[src/rtl/instr_fetch_buffer.sv]
// instr_fetch_buffer: fetches instruction words over a wait-state bus into a two-entry FIFO
// and presents the head to the scheduler; stops accepting addresses after the halt address.
module instr_fetch_buffer #(
  parameter int          DEPTH     = 2,
  parameter logic [31:0] HALT_ADDR = 32'h0000_0000
) (
  input  logic        clk,
  input  logic        reset,
  input  logic        clk_enable,
  input  logic [31:0] fetch_addr,
  input  logic        fetch_addr_valid,
  output logic        fetch_addr_ready,
  output logic [31:0] instr_address,
  output logic        instr_read,
  input  logic        instr_waitrequest,
  input  logic [31:0] instr_readdata,
  output logic        instr_valid,
  output logic [31:0] instr_data,
  output logic [31:0] instr_addr,
  input  logic        stall,
  output logic        active
);
  typedef enum logic {IDLE, REQ} state_t;
  state_t      state_q, state_d;
  logic [31:0] addr_q, addr_d;
  logic        active_q, active_d, run_q, run_d;
  logic [1:0]  cnt_q, cnt_d;
  logic [31:0] dat_q [DEPTH], dat_d [DEPTH], pc_q [DEPTH], pc_d [DEPTH];
  logic        push, pop, accept;
  // run_q keeps ready low until the first edge after reset is released
  assign fetch_addr_ready = run_q && clk_enable && active_q && state_q == IDLE && cnt_q != 2'(DEPTH);
  assign instr_read       = state_q == REQ;
  assign instr_address    = addr_q;
  assign instr_valid      = cnt_q != 2'd0;
  assign instr_data       = dat_q[0];
  assign instr_addr       = pc_q[0];
  assign active           = active_q;
  always_comb begin
    pop      = cnt_q != 2'd0 && !stall && clk_enable;
    push     = state_q == REQ && !instr_waitrequest;
    accept   = fetch_addr_valid && fetch_addr_ready;
    state_d  = state_q;
    addr_d   = addr_q;
    active_d = active_q;
    run_d    = 1'b1;
    dat_d    = dat_q;
    pc_d     = pc_q;
    cnt_d    = cnt_q - {1'b0, pop};
    if (pop) begin
      dat_d[0] = dat_q[1];
      pc_d[0]  = pc_q[1];
      dat_d[1] = '0;
      pc_d[1]  = '0;
    end
    if (push) begin
      dat_d[cnt_d[0]] = instr_readdata;
      pc_d[cnt_d[0]]  = addr_q;
      cnt_d           = cnt_d + 2'd1;
      state_d         = IDLE;
    end
    if (accept && fetch_addr == HALT_ADDR) active_d = 1'b0;
    if (accept && fetch_addr != HALT_ADDR) begin
      addr_d  = fetch_addr;
      state_d = REQ;
    end
  end
  always_ff @(posedge clk) begin
    if (!reset) begin
      state_q  <= IDLE;
      addr_q   <= '0;
      active_q <= 1'b1;
      run_q    <= 1'b0;
      cnt_q    <= '0;
      dat_q    <= '{default: '0};
      pc_q     <= '{default: '0};
    end else begin
      state_q  <= state_d;
      addr_q   <= addr_d;
      active_q <= active_d;
      run_q    <= run_d;
      cnt_q    <= cnt_d;
      dat_q    <= dat_d;
      pc_q     <= pc_d;
    end
  end
endmodule

[config.mk]
export PLATFORM = asap7
export DESIGN_NAME = instr_fetch_buffer
export DESIGN_NICKNAME = d
export VERILOG_FILES = /design/src/rtl/instr_fetch_buffer.sv
export SDC_FILE = /design/constraint.sdc
export NUM_CORES = 1
export LEC_CHECK = 0
export BUFFER_PORTS_ARGS = -buffer_cell BUFx2_ASAP7_75t_R
export CORE_UTILIZATION = 57
export CORNER = TC
export CTS_CLUSTER_DIAMETER = 25
export CTS_CLUSTER_SIZE = 8
export DETAILED_ROUTE_END_ITERATION = 8
export GPL_ROUTABILITY_DRIVEN = 0
export PLACE_DENSITY_LB_ADDON = 0.15
export REMOVE_ABC_BUFFERS = 1
export SLEW_MARGIN = 10
export SYNTH_ARGS = -nofsm -noshare
export SYNTH_HDL_FRONTEND = slang
export SYNTH_SLANG_ARGS = --single-unit
[constraint.sdc]
# times in ps, capacitances in fF
create_clock -name clk -period 380 [get_ports clk]
set_clock_uncertainty 15 [all_clocks]
set_input_delay 0 -clock clk [delete_from_list [all_inputs] [get_ports clk]]
set_output_delay 0 -clock clk [all_outputs]
set_load 1 [all_outputs]
=== Word-level counts from Yosys, hierarchy flattened ===
Cells that the tools add are included.

* Register bits: 165
* Input port bits: 70
* Logic and storage cells: 45

* $add $sub $neg: 2
* Equality and inequality tests: 1
* Muxes and demuxes: 12
* Bitwise operators: 2
* $lt $le $gt $ge: 2
* Reductions and logical operators: 17

{| class="wikitable"
|+ Operators with widths
! operator !! count
|-
| two-way mux 64 bit || 4
|-
| bitwise mux 64 bit || 2
|-
| demux 32 bit (select 1 bit) || 1
|-
| logical NOT 32 bit || 1
|-
| two-way mux 32 bit || 1
|-
| nonzero test 32 bit || 1
|-
| logical AND 1 bit || 11
|-
| nonzero test 2 bit || 2
|-
| two-way mux 1 bit || 3
|-
| adder 2 x 1 -> 2 bit, second input constant || 1
|-
| greater-or-equal comparator 2 bit, second input constant || 1
|-
| logical NOT 1 bit || 2
|-
| less-than comparator 2 x 1 -> 1 bit, second input constant || 1
|-
| two-way mux 2 bit || 1
|-
| inequality test 2 bit, second input constant || 1
|-
| NOT 1 -> 2 bit || 1
|-
| subtractor 2 x 1 -> 2 bit || 1
|-
| NOT 1 bit || 1
|}

=== Depth between registers and ports, before layout ===
Gate-level depths: netlist (run 1).

* Depth in word-level cells: 11
* Depth in mapped cells: 7
* Gate-level depth less buffers: 5

=== Least setup slack after synthesis (run 1) ===
OpenSTA, ideal clock, no wires.

* Path kind: reg2reg
* From: register cnt_q[0]
* To: register pc_q (netlist bit instr_addr[10])
* Setup slack: 81.6 ps
* Required time: 347.1 ps
* Clock period less this slack: 298.4 ps
* Data arrival time: 265.5 ps
* Cell stages (with the launch flop): 8
* Path through: DFFHQNx1 INVx1 OR4x1 NAND3x1 BUFx2 BUFx2 OA211x2 OA21x2

* Longest elaborated chain between the ends: 11
* Elaborated cells between the ends (all ways): 13

{| class="wikitable"
|+ Ends and longest elaborated chain
! what !! line !! RTL
|-
| start, declared || 27 || <nowiki>logic [1:0] cnt_q, cnt_d;</nowiki>
|-
| start signal, assigned || 81 || <nowiki>cnt_q <= cnt_d;</nowiki>
|-
| nonzero test 2 bit || 39 || <nowiki>pop = cnt_q != 2'd0 && !stall && clk_enable;</nowiki>
|-
| logical AND 1 bit (2 in series) || 39 ||
|-
| subtractor 2 x 1 -> 2 bit || 48 || <nowiki>cnt_d = cnt_q - {1'b0, pop};</nowiki>
|-
| NOT 1 -> 2 bit (not written as such) || 57 || <nowiki>pc_d[cnt_d[0]] = addr_q;</nowiki>
|-
| greater-or-equal comparator 2 bit (not written as such) or less-than comparator 2 x 1 -> 1 bit (tied branches) || 57 ||
|-
| logical AND 1 bit (not written as such) || 57 ||
|-
| two-way mux 32 bit (not written as such) || 57 ||
|-
| demux 32 bit (select 1 bit) || 57 ||
|-
| bitwise mux 64 bit || 57 ||
|-
| two-way mux 64 bit (*) || 55 || <nowiki>if (push) begin</nowiki>
|-
| end signal, assigned || 83 || <nowiki>pc_q <= pc_d;</nowiki>
|-
| end, declared || 28 || <nowiki>logic [31:0] dat_q [DEPTH], dat_d [DEPTH], pc_q [DEPTH], pc_d [DEPTH];</nowiki>
|}

Mark *: on every way between the ends. The rest lies on a longest branch, timed or not.
A chain may end at the register's enable or synchronous reset.

=== Final worst setup path (run 1) ===
* From: register active_q, in the netlist active
* To: register addr_q[6], in the netlist instr_address[6]

* Longest elaborated chain between the ends: 5

{| class="wikitable"
|+ Ends and longest elaborated chain
! what !! line !! RTL
|-
| start, declared || 26 || <nowiki>logic active_q, active_d, run_q, run_d;</nowiki>
|-
| start signal, assigned || 79 || <nowiki>active_q <= active_d;</nowiki>
|-
| logical AND 1 bit (3 in series) || 31 || <nowiki>assign fetch_addr_ready = run_q && clk_enable && active_q && state_q == IDLE && cnt_q != 2'(DEPTH);</nowiki>
|-
| logical AND 1 bit || 41 || <nowiki>accept = fetch_addr_valid && fetch_addr_ready;</nowiki>
|-
| logical AND 1 bit || 62 || <nowiki>if (accept && fetch_addr != HALT_ADDR) begin</nowiki>
|-
| end signal, assigned || 78 || <nowiki>addr_q <= addr_d;</nowiki>
|-
| end, declared || 25 || <nowiki>logic [31:0] addr_q, addr_d;</nowiki>
|}

Every way passes these cells.

==> flow_metrics.tcl, run 1 <==
set metrics [dict create \
    outcome "complete, no violations" \
    layout-drive-gt1-share_pct 66.6 \
    grt_pass1_wl_mm 4.17 \
    numClockSinks 165 \
    cp_slowest_stage_delay_ps 69 \
    wirelength_mm 2.86 \
    route.detailed.drc 0 \
    die-area_um2 275 \
    clock_latency_ps 84 \
    vias 10100 \
    synth.avg_cell_area_um2 0.118 \
    core_um2 208 \
    dr.pass1.iters 4 \
    die_h_um 16.6 \
    crit_path_start_kind "flip-flop" \
    cts_setup_buffers 0 \
    grt.total_usage_pct 11.4 \
    syn-instance-count 1022 \
    final_cell_mix "BUFx2, DFFHQNx1, INVx1" \
    drt_iter0_drc 166 \
    ctsHoldBuffers 243 \
    yosysWarnings 1 \
    r2r-start "active" \
    setup_viol 0 \
    r2r.worst_path.cells 7 \
    cts_buffers 17 \
    io_buffers 169 \
    cts_tree "done" \
    fin_tns_setup_ps 0 \
    fin_crit_sh_pct 96.9 \
    ctsResizeCount 0 \
    tightestPinTransition_ps 150 \
    dp.cells 1173 \
    slew_headroom_pct 53.1 \
    cp-end-kind "flip-flop" \
    crit_chain "INVx1 > AND4x1 > AND3x2 > NAND2x2 > OA211x2 > BUFx2 > BUFx2" \
    critPathTopFamily "simple AND/OR/NAND/NOR gates" \
    crit_path_frequent_cell "BUFx2" \
    hold_path.class "in2reg" \
    rsz0062_at_grt "false" \
    endpoint "instr_address[6]" \
    synth_seq_cells 165 \
    final_common_cell "BUFx2" \
    fmax_ghz 2.71 \
    hpwl_mm 1.53 \
    initial_core_util_pct 58.3 \
    post_drt_via_cell_ratio 6.38 \
    cts_htree_levels 4 \
    p_leak_nw 186 \
    fin_crit_ps 368 \
    crit_required_ps 443 \
    vdd_ir_drop_max_uv 3890 \
    ant_nets 0 \
    layoutNonFillerInstCount 1584 \
    fp-row-count 53 \
    clk_path_buf_depth 2 \
    area_growth_syn_to_layout_pct 32.8 \
    synth.cell_area_um2 121 \
    nets 1535 \
    r2r_slack_ps 12 \
    power_density_nw_per_um2 7260 \
    die_w_um 16.6 \
    worstSetupPathDepth 7 \
    drv_cap 0 \
    cts.clk_slew.worst_paths_ps 16 \
    crit_slowest_cell "AND3x2" \
    cts_root_buf "BUFx4" \
    whs_ps 4.14 \
    finalMaxSlewViolations 0 \
    grt_pass1_vias 8933 \
    synth_cell_types 23 \
    critPathBufInv 3 \
    rr_endpoint "instr_address[6]" \
    critPathMaxFanout 33 \
    ys_seq_area_share_pct 39.7 \
    crit_path_start "active" \
    io_pins 170 \
    path_class "reg2reg" \
    p_total_mw 1.17 \
    hold_violations 0 \
    wl_per_cell_um 1.80 \
    fin_util_pct 77.4 \
    grt_max_degree 99 \
    grt_overflow 0 \
    crit_arrival_ps 431 \
    diodes 0 \
]
routing by layer:
layer / up-vias / global-route usage (%) / routed length [um]
M7: - / 0 / 0
M6: 0 / 0 / 0
M5: 0 / 3.51 / 93
M4: 114 / 3.11 / 290
M3: 631 / 23.2 / 1430
M2: 5249 / 25.9 / 1040
M1: 4109 / - / -
cells by family after synthesis:
family	count (synthesis)	synth area share [%]
compound gates	265	23.1
xor+xnor	1	0.132
buf+inv	310	16.4
flops	165	39.7
simple gates	281	20.7
state kept, by name (all words and copies together), names as in the netlist:
| register | flops |
|---|---|
| instr_address | 32 |
| active | 1 |
| run_q | 1 |
| instr_data | 32 |
| pc_q | 32 |
| instr_addr | 32 |
| dat_q | 32 |
| instr_read | 1 |
| cnt_q | 2 |
Yosys cell counts (all sizes together):
master	instances	area share, %
AND4	1	0.084
AOI21	3	0.29
NAND3	2	0.26
OR5	4	0.39
AO21	36	2.6
OA21	128	11
BUF	141	9.3
DFFHQN	165	40
OAI21	2	0.19
NOR2	1	0.072
OR4	6	0.51
AND3	67	4.9
XNOR2	1	0.13
AND2	130	9.4
OA211	96	9.2
NAND2	70	5.1
INV	169	7.1
layout make-up:
class,instances,area [um2]
well taps,106,3.09
clock buffers,25,5.12
multi-input cells,547,53.2
flip-flops and latches,165,48.1
fillers,923,47.1
inverters,169,8.60
clock inverters,7,0.816
repair buffers,565,41.9
worst reg2reg max path: stages, from the launching register on:
cell and delay (ps):
DFFHQNx1 51, INVx1 21, AND4x1 44, AND3x2 70, NAND2x2 61, OA211x2 63, BUFx2 20, BUFx2 17
worst min-delay path by stage:
stage,to,slack [ps],startpoint,cells past startpoint
after floorplan,run_q,-26,reset,0
after global placement,instr_read,13,instr_waitrequest,3
after detailed placement,instr_read,13,instr_waitrequest,3
after CTS,instr_data[26],-56,instr_readdata[26],3
after global routing,instr_address[1],0.6,fetch_addr[1],6
final,instr_address[0],4,fetch_addr[0],6
power breakdown:
group | internal [mW] | total, mW | switching [mW]
clock network | 0.288 | 0.492 | 0.204
logic | 0.0840 | 0.141 | 0.0571
registers | 0.529 | 0.535 | 0.00585
total | 0.900 | 1.17 | 0.267
stage by stage:
stage,setup slack [ps],cell area [um2]
5_1_grt,0.707,161
4_1_cts,33.1,151
6_report,11.6,161
2_1_floorplan,-273,110
3_5_place_dp,60.5,127
3_3_place_gp,58.4,127
Power figures use the tool's default switching activity.
==> run 2, diff against run 1 <==
--- a/config.mk
+++ b/config.mk
@@ -7,5 +7,5 @@
 export LEC_CHECK = 0
 export BUFFER_PORTS_ARGS = -buffer_cell BUFx2_ASAP7_75t_R
-export CORE_UTILIZATION = 57
+export CORE_UTILIZATION = 60
 export CORNER = TC
 export CTS_CLUSTER_DIAMETER = 25
@@ -15,4 +15,5 @@
 export PLACE_DENSITY_LB_ADDON = 0.15
 export REMOVE_ABC_BUFFERS = 1
+export SKIP_CTS_REPAIR_TIMING = 1
 export SLEW_MARGIN = 10
 export SYNTH_ARGS = -nofsm -noshare
==> constraint.sdc (replaced) <==
# times in ps, capacitances in fF
create_clock -name clk -period 430 [get_ports clk]
set_clock_uncertainty 15 [all_clocks]
set_input_delay 0 -clock clk [delete_from_list [all_inputs] [get_ports clk]]
set_output_delay 0 -clock clk [all_outputs]
set_load 5 [all_outputs]
==> run 2 against run 1 <==
The flow now finishes with violations (negative hold slack); sequential share of layout area increased by 2.0 points; routed wire length decreased by 9.0%; non-clock buffer count decreased by 140; global-route usage decreased by 0.69 points; final area decreased by 6.2%; clock-buffer cell count increased by 2; largest power group unchanged; highest routed layer unchanged.
==> flow_metrics.tcl, run 2 (synthesis gave the netlist of run 1 again) <==
set metrics [dict create \
    die-area_um2 263 \
    path_class "reg2reg" \
    clock_latency_ps 88 \
    finalMaxSlewViolations 0 \
    p_total_mw 1.05 \
    io_pins 170 \
    fillers 1019 \
    r2r-start "cnt_q[1]" \
    initial_core_util_pct 61.0 \
    cts_buffers 17 \
    clk_path_buf_depth 2 \
    cp-end-kind "flip-flop" \
    dr.pass1.iters 4 \
    vdd_ir_drop_max_uv 3530 \
    route.m3.wl_mm 1.30 \
    critPathBufInv 2 \
    hold_path.class "in2reg" \
    numClockSinks 165 \
    cp_slowest_stage_delay_ps 85 \
    power_density_nw_per_um2 6990 \
    diodes 0 \
    cts_htree_levels 4 \
    fin_crit_ps 377 \
    post_drt_via_cell_ratio 6.46 \
    ant_nets 0 \
    route.detailed.drc 0 \
    layout-drive-gt1-share_pct 63.2 \
    io_buffers 169 \
    slew_headroom_pct 54.3 \
    vias 9315 \
    min_path_cells 3 \
    cts.clk_slew.worst_paths_ps 17 \
    r2r.worst_path.cells 6 \
    core_um2 199 \
    critPathTopFamily "simple AND/OR/NAND/NOR gates" \
    hp-start "instr_readdata[16]" \
    fin_crit_sh_pct 87.7 \
    rr_endpoint "instr_address[1]" \
    hold_violations 96 \
    wl_m2_um 948 \
    crit_arrival_ps 441 \
    tightestPinTransition_ps 146 \
    drv_cap 0 \
    area_growth_syn_to_layout_pct 24.6 \
    crit_chain "INVx1 > NAND2x1 > AND3x2 > NAND2x2 > OA211x2 > BUFx2" \
    fp-row-count 52 \
    rsz0062_at_grt "false" \
    crit_slowest_cell "AND3x2" \
    route.m4.wl_um 260 \
    cts_tree "done" \
    whs_endpoint "instr_data[16]" \
    wirelength_mm 2.60 \
    die_w_um 16.2 \
    cts_root_buf "BUFx4" \
    grt_max_degree 78 \
    hpwl_mm 1.50 \
    final_area_um2 151 \
    final_cell_mix "BUFx2, DFFHQNx1, INVx1" \
    grt_pass1_wl_mm 3.68 \
    fin_tns_setup_ps 0 \
    grt.total_usage_pct 10.8 \
    grt_pass1_vias 7661 \
    outcome "finished with violations" \
    drt_iter0_drc 166 \
    crit_path_start_kind "flip-flop" \
    nets 1395 \
    violations "negative hold slack" \
    whs_ps -55.2 \
    wl_per_cell_um 1.80 \
    p_leak_nw 175 \
    final_common_cell "BUFx2" \
    fin_util_pct 75.9 \
    die_h_um 16.2 \
    fmax_ghz 2.65 \
    placed_area_um2 127 \
    r2r_slack_ps 53 \
    grt_overflow 0 \
    critPathMaxFanout 33 \
    setup_viol 0 \
    crit_required_ps 494 \
]
run 2: cell count changes in the layout (fill, tap and decap cells not counted):
| cell | before | now |
|---|---|---|
| BUFx24 | 2 | 4 |
| INVx6 | 0 | 1 |
| BUFx3 | 12 | 8 |
| INVx5 | 2 | 3 |
| BUFx6f | 5 | 6 |
| INVx3 | 4 | 1 |
| BUFx4f | 1 | 4 |
| BUFx2 | 549 | 412 |
| CKINVDCx5p33 | 1 | 0 |
| BUFx10 | 20 | 17 |
run 2: worst register-to-register path: cells and delay by family, from the launching register on:
kind            cells  stage delay (ps)
buf+inv             2               42
compound gates      1               61
flops               1               64
simple gates        3              186
run 2: final cells by class:
type                    instances  area (um2)  share of cell area (%)
clock buffers                  27        5.73                    3.80
clock inverters                 5       0.496                   0.329
inverters                     169        8.60                    5.70
multi-input cells             547        53.2                    35.3
flip-flops and latches        165        48.1                    31.9
well taps                     104        3.03                    2.01
repair buffers                425        31.7                    21.0
run 2: worst max path at each step:
stage                     startpoint           endpoint  slack [ps]  depth (start not counted)
after global routing        cnt_q[1]   instr_address[5]          41                          6
after floorplan             cnt_q[0]      instr_addr[0]        -245                          4
after detailed placement    cnt_q[1]  instr_address[12]          84                          5
after CTS                   cnt_q[1]   instr_address[6]          83                          5
final                       cnt_q[1]   instr_address[1]          53                          6
after global placement      cnt_q[1]   instr_address[6]          89                          5
run 2: metrics by stage:
| step | std cells | hold slack, ps | worst slack [ps] |
|---|---|---|---|
| after floorplan | 881 | -25.6 | -245 |
| after global placement | 1168 | 12.1 | 88.6 |
| after detailed placement | 1168 | 12.9 | 84.4 |
| after CTS | 1200 | -78.7 | 82.6 |
| after global routing | 1442 | -59.7 | 41.2 |
| final | 1442 | -55.2 | 53.1 |
run 2: layer usage:
layer	up-vias	share of wire (%)	global-route usage, %
M1	3829	-	-
M2	4845	36	24.4
M3	534	50	21.2
M4	107	10	3.54
M5	0	3.3	3.46
M6	0	0	0
M7	-	0	0
run 2: power by group:
part           leakage [nW]  total, mW  switching [mW]  internal [mW]
Sequential             36.3      0.472         0.00511          0.467
Clock                  9.19      0.465           0.182          0.283
Combinational           130      0.117          0.0572         0.0598
Total                   175       1.05           0.244          0.810
==> run 3, diff against run 2 <==
CORE_UTILIZATION = 51   (was 60)
clock period = 344 ps   (was 430 ps; I/O delays follow)
==> run 3 against run 2 <==
The run still ends with negative hold slack unresolved; fmax increased by 14%; die area grew 15%; clock power increased by 11%; global-route usage down 1.1 points; core utilization fell by 10 points; critical endpoint is now dat_q[18]; via count grew 1.3%.
==> flow_metrics.tcl, run 3 (synthesis gave the netlist of run 1 again) <==
set metrics [dict create \
    outcome "finished with violations" \
    violations "negative hold slack" \
    core_um2 232 \
    crit_arrival_ps 386 \
    layout-drive-gt1-share_pct 63.4 \
    slew_headroom_pct 60.2 \
    path_class "reg2reg" \
    drt_iter0_drc 175 \
    crit_required_ps 400 \
    fin_tns_setup_ps 0 \
    fmax_ghz 3.03 \
    cts_tree "done" \
    numClockSinks 165 \
    hold_path.class "in2reg" \
    clk_path_buf_depth 2 \
    tightestPinTransition_ps 127 \
    fillers 1239 \
    regArea_um2 48.1 \
    critPathMaxFanout 32 \
    clock_latency_ps 84 \
    route.m4.wl_um 232 \
    diodes 0 \
    area_growth_syn_to_layout_pct 25.7 \
    die-area_um2 303 \
    post_drt_via_cell_ratio 6.47 \
    wirelength_mm 2.65 \
    r2r_slack_ps 14 \
    cts_root_buf "BUFx4" \
    vias 9440 \
    grt_overflow 0 \
    wl_per_cell_um 1.81 \
    vdd_ir_drop_max_uv 3970 \
    wl_m2_mm 1.05 \
    grt_pass1_wl_mm 3.80 \
    power_density_nw_per_um2 8220 \
    nets 1403 \
    highest_layer "M5" \
    finalMaxSlewViolations 0 \
    initial_core_util_pct 52.2 \
    die_h_um 17.4 \
    grt_pass1_vias 7860 \
    hpwl_mm 1.57 \
    drv_cap 0 \
    route.detailed.drc 0 \
    ant_nets 0 \
    cts.clk_slew.worst_paths_ps 17 \
    io_pins 170 \
    fin_crit_sh_pct 96.0 \
    grt.total_usage_pct 9.66 \
    whs_ps -53.7 \
    hold_violations 60 \
    multi_input_area_um2 53.2 \
    dr.pass1.iters 4 \
    crit_path_start_kind "flip-flop" \
    cts_htree_levels 4 \
    io_buffers 169 \
    setup_viol 0 \
    cp-end-kind "flip-flop" \
    rsz0062_at_grt "false" \
    die_w_um 17.4 \
    cts_buffers 17 \
    final_common_cell "BUFx2" \
    route.m3.wl_mm 1.27 \
    grt_max_degree 69 \
    fin_crit_ps 330 \
    fp-row-count 56 \
    p_leak_nw 176 \
    final_cell_mix "BUFx2, DFFHQNx1, INVx1" \
]
## run 3: cell count changes in the layout (fill, tap and decap cells not counted)
cell / before / now
BUFx6f: 6 / 13
CKINVDCx5p33: 0 / 2
INVx3: 1 / 3
BUFx2: 412 / 413
CKINVDCx6p67: 0 / 1
BUFx4f: 4 / 2
BUFx24: 4 / 2
BUFx3: 8 / 6
BUFx10: 17 / 18
## run 3: layout make-up
class / count / area share, %
clock buffers: 22 / 2.83
clock inverters: 10 / 1.07
inverters: 169 / 5.65
multi-input cells: 547 / 34.9
flip-flops and latches: 165 / 31.6
well taps: 112 / 2.15
repair buffers: 433 / 21.7
## run 3: critical path, cell delays in order, from the launching register on
cell	delay, ps
DFFHQNx1	69
INVx1	21
OR4x1	54
AOI21x1	26
BUFx6f	32
AND2x2	31
BUFx2	17
OA21x2	20
BUFx2	18
## run 3: layer usage
| layer | vias to the layer above | global-route usage, % |
|---|---|---|
| M1 | 3845 | - |
| M2 | 4966 | 22.6 |
| M3 | 521 | 18.2 |
| M4 | 108 | 3.67 |
| M5 | 0 | 2.90 |
| M6 | 0 | 0 |
| M7 | - | 0 |
## run 3: path summary, 6_finish.rpt
path | cells after the start | startpoint | end
max reg2reg | 8 | cnt_q[0] | dat_q[18]
min reg2reg | 3 | dat_q[10] | dat_q[10]
max | 8 | cnt_q[0] | dat_q[18]
min | 3 | instr_readdata[13] | instr_data[13]
## run 3: power breakdown
part,switching [mW],internal [mW]
Combinational,0.0716,0.0763
Clock,0.239,0.275
Sequential,0.00631,0.584
## run 3: per-stage QoR
| step | util, % | total power [mW] | std cells | area (um2) | setup WS [ps] |
|---|---|---|---|---|---|
| floorplan | - | 0.675 | 881 | 110 | -331 |
| global placement | 55.4 | 0.719 | 1182 | 128 | 37.0 |
| detailed placement | 55.4 | 0.720 | 1182 | 128 | 32.5 |
| CTS | 58.0 | 1.22 | 1214 | 134 | 36.3 |
| global route | 65.7 | 1.28 | 1458 | 152 | 4.67 |
| finish | 65.7 | 1.25 | 1458 | 152 | 13.6 |
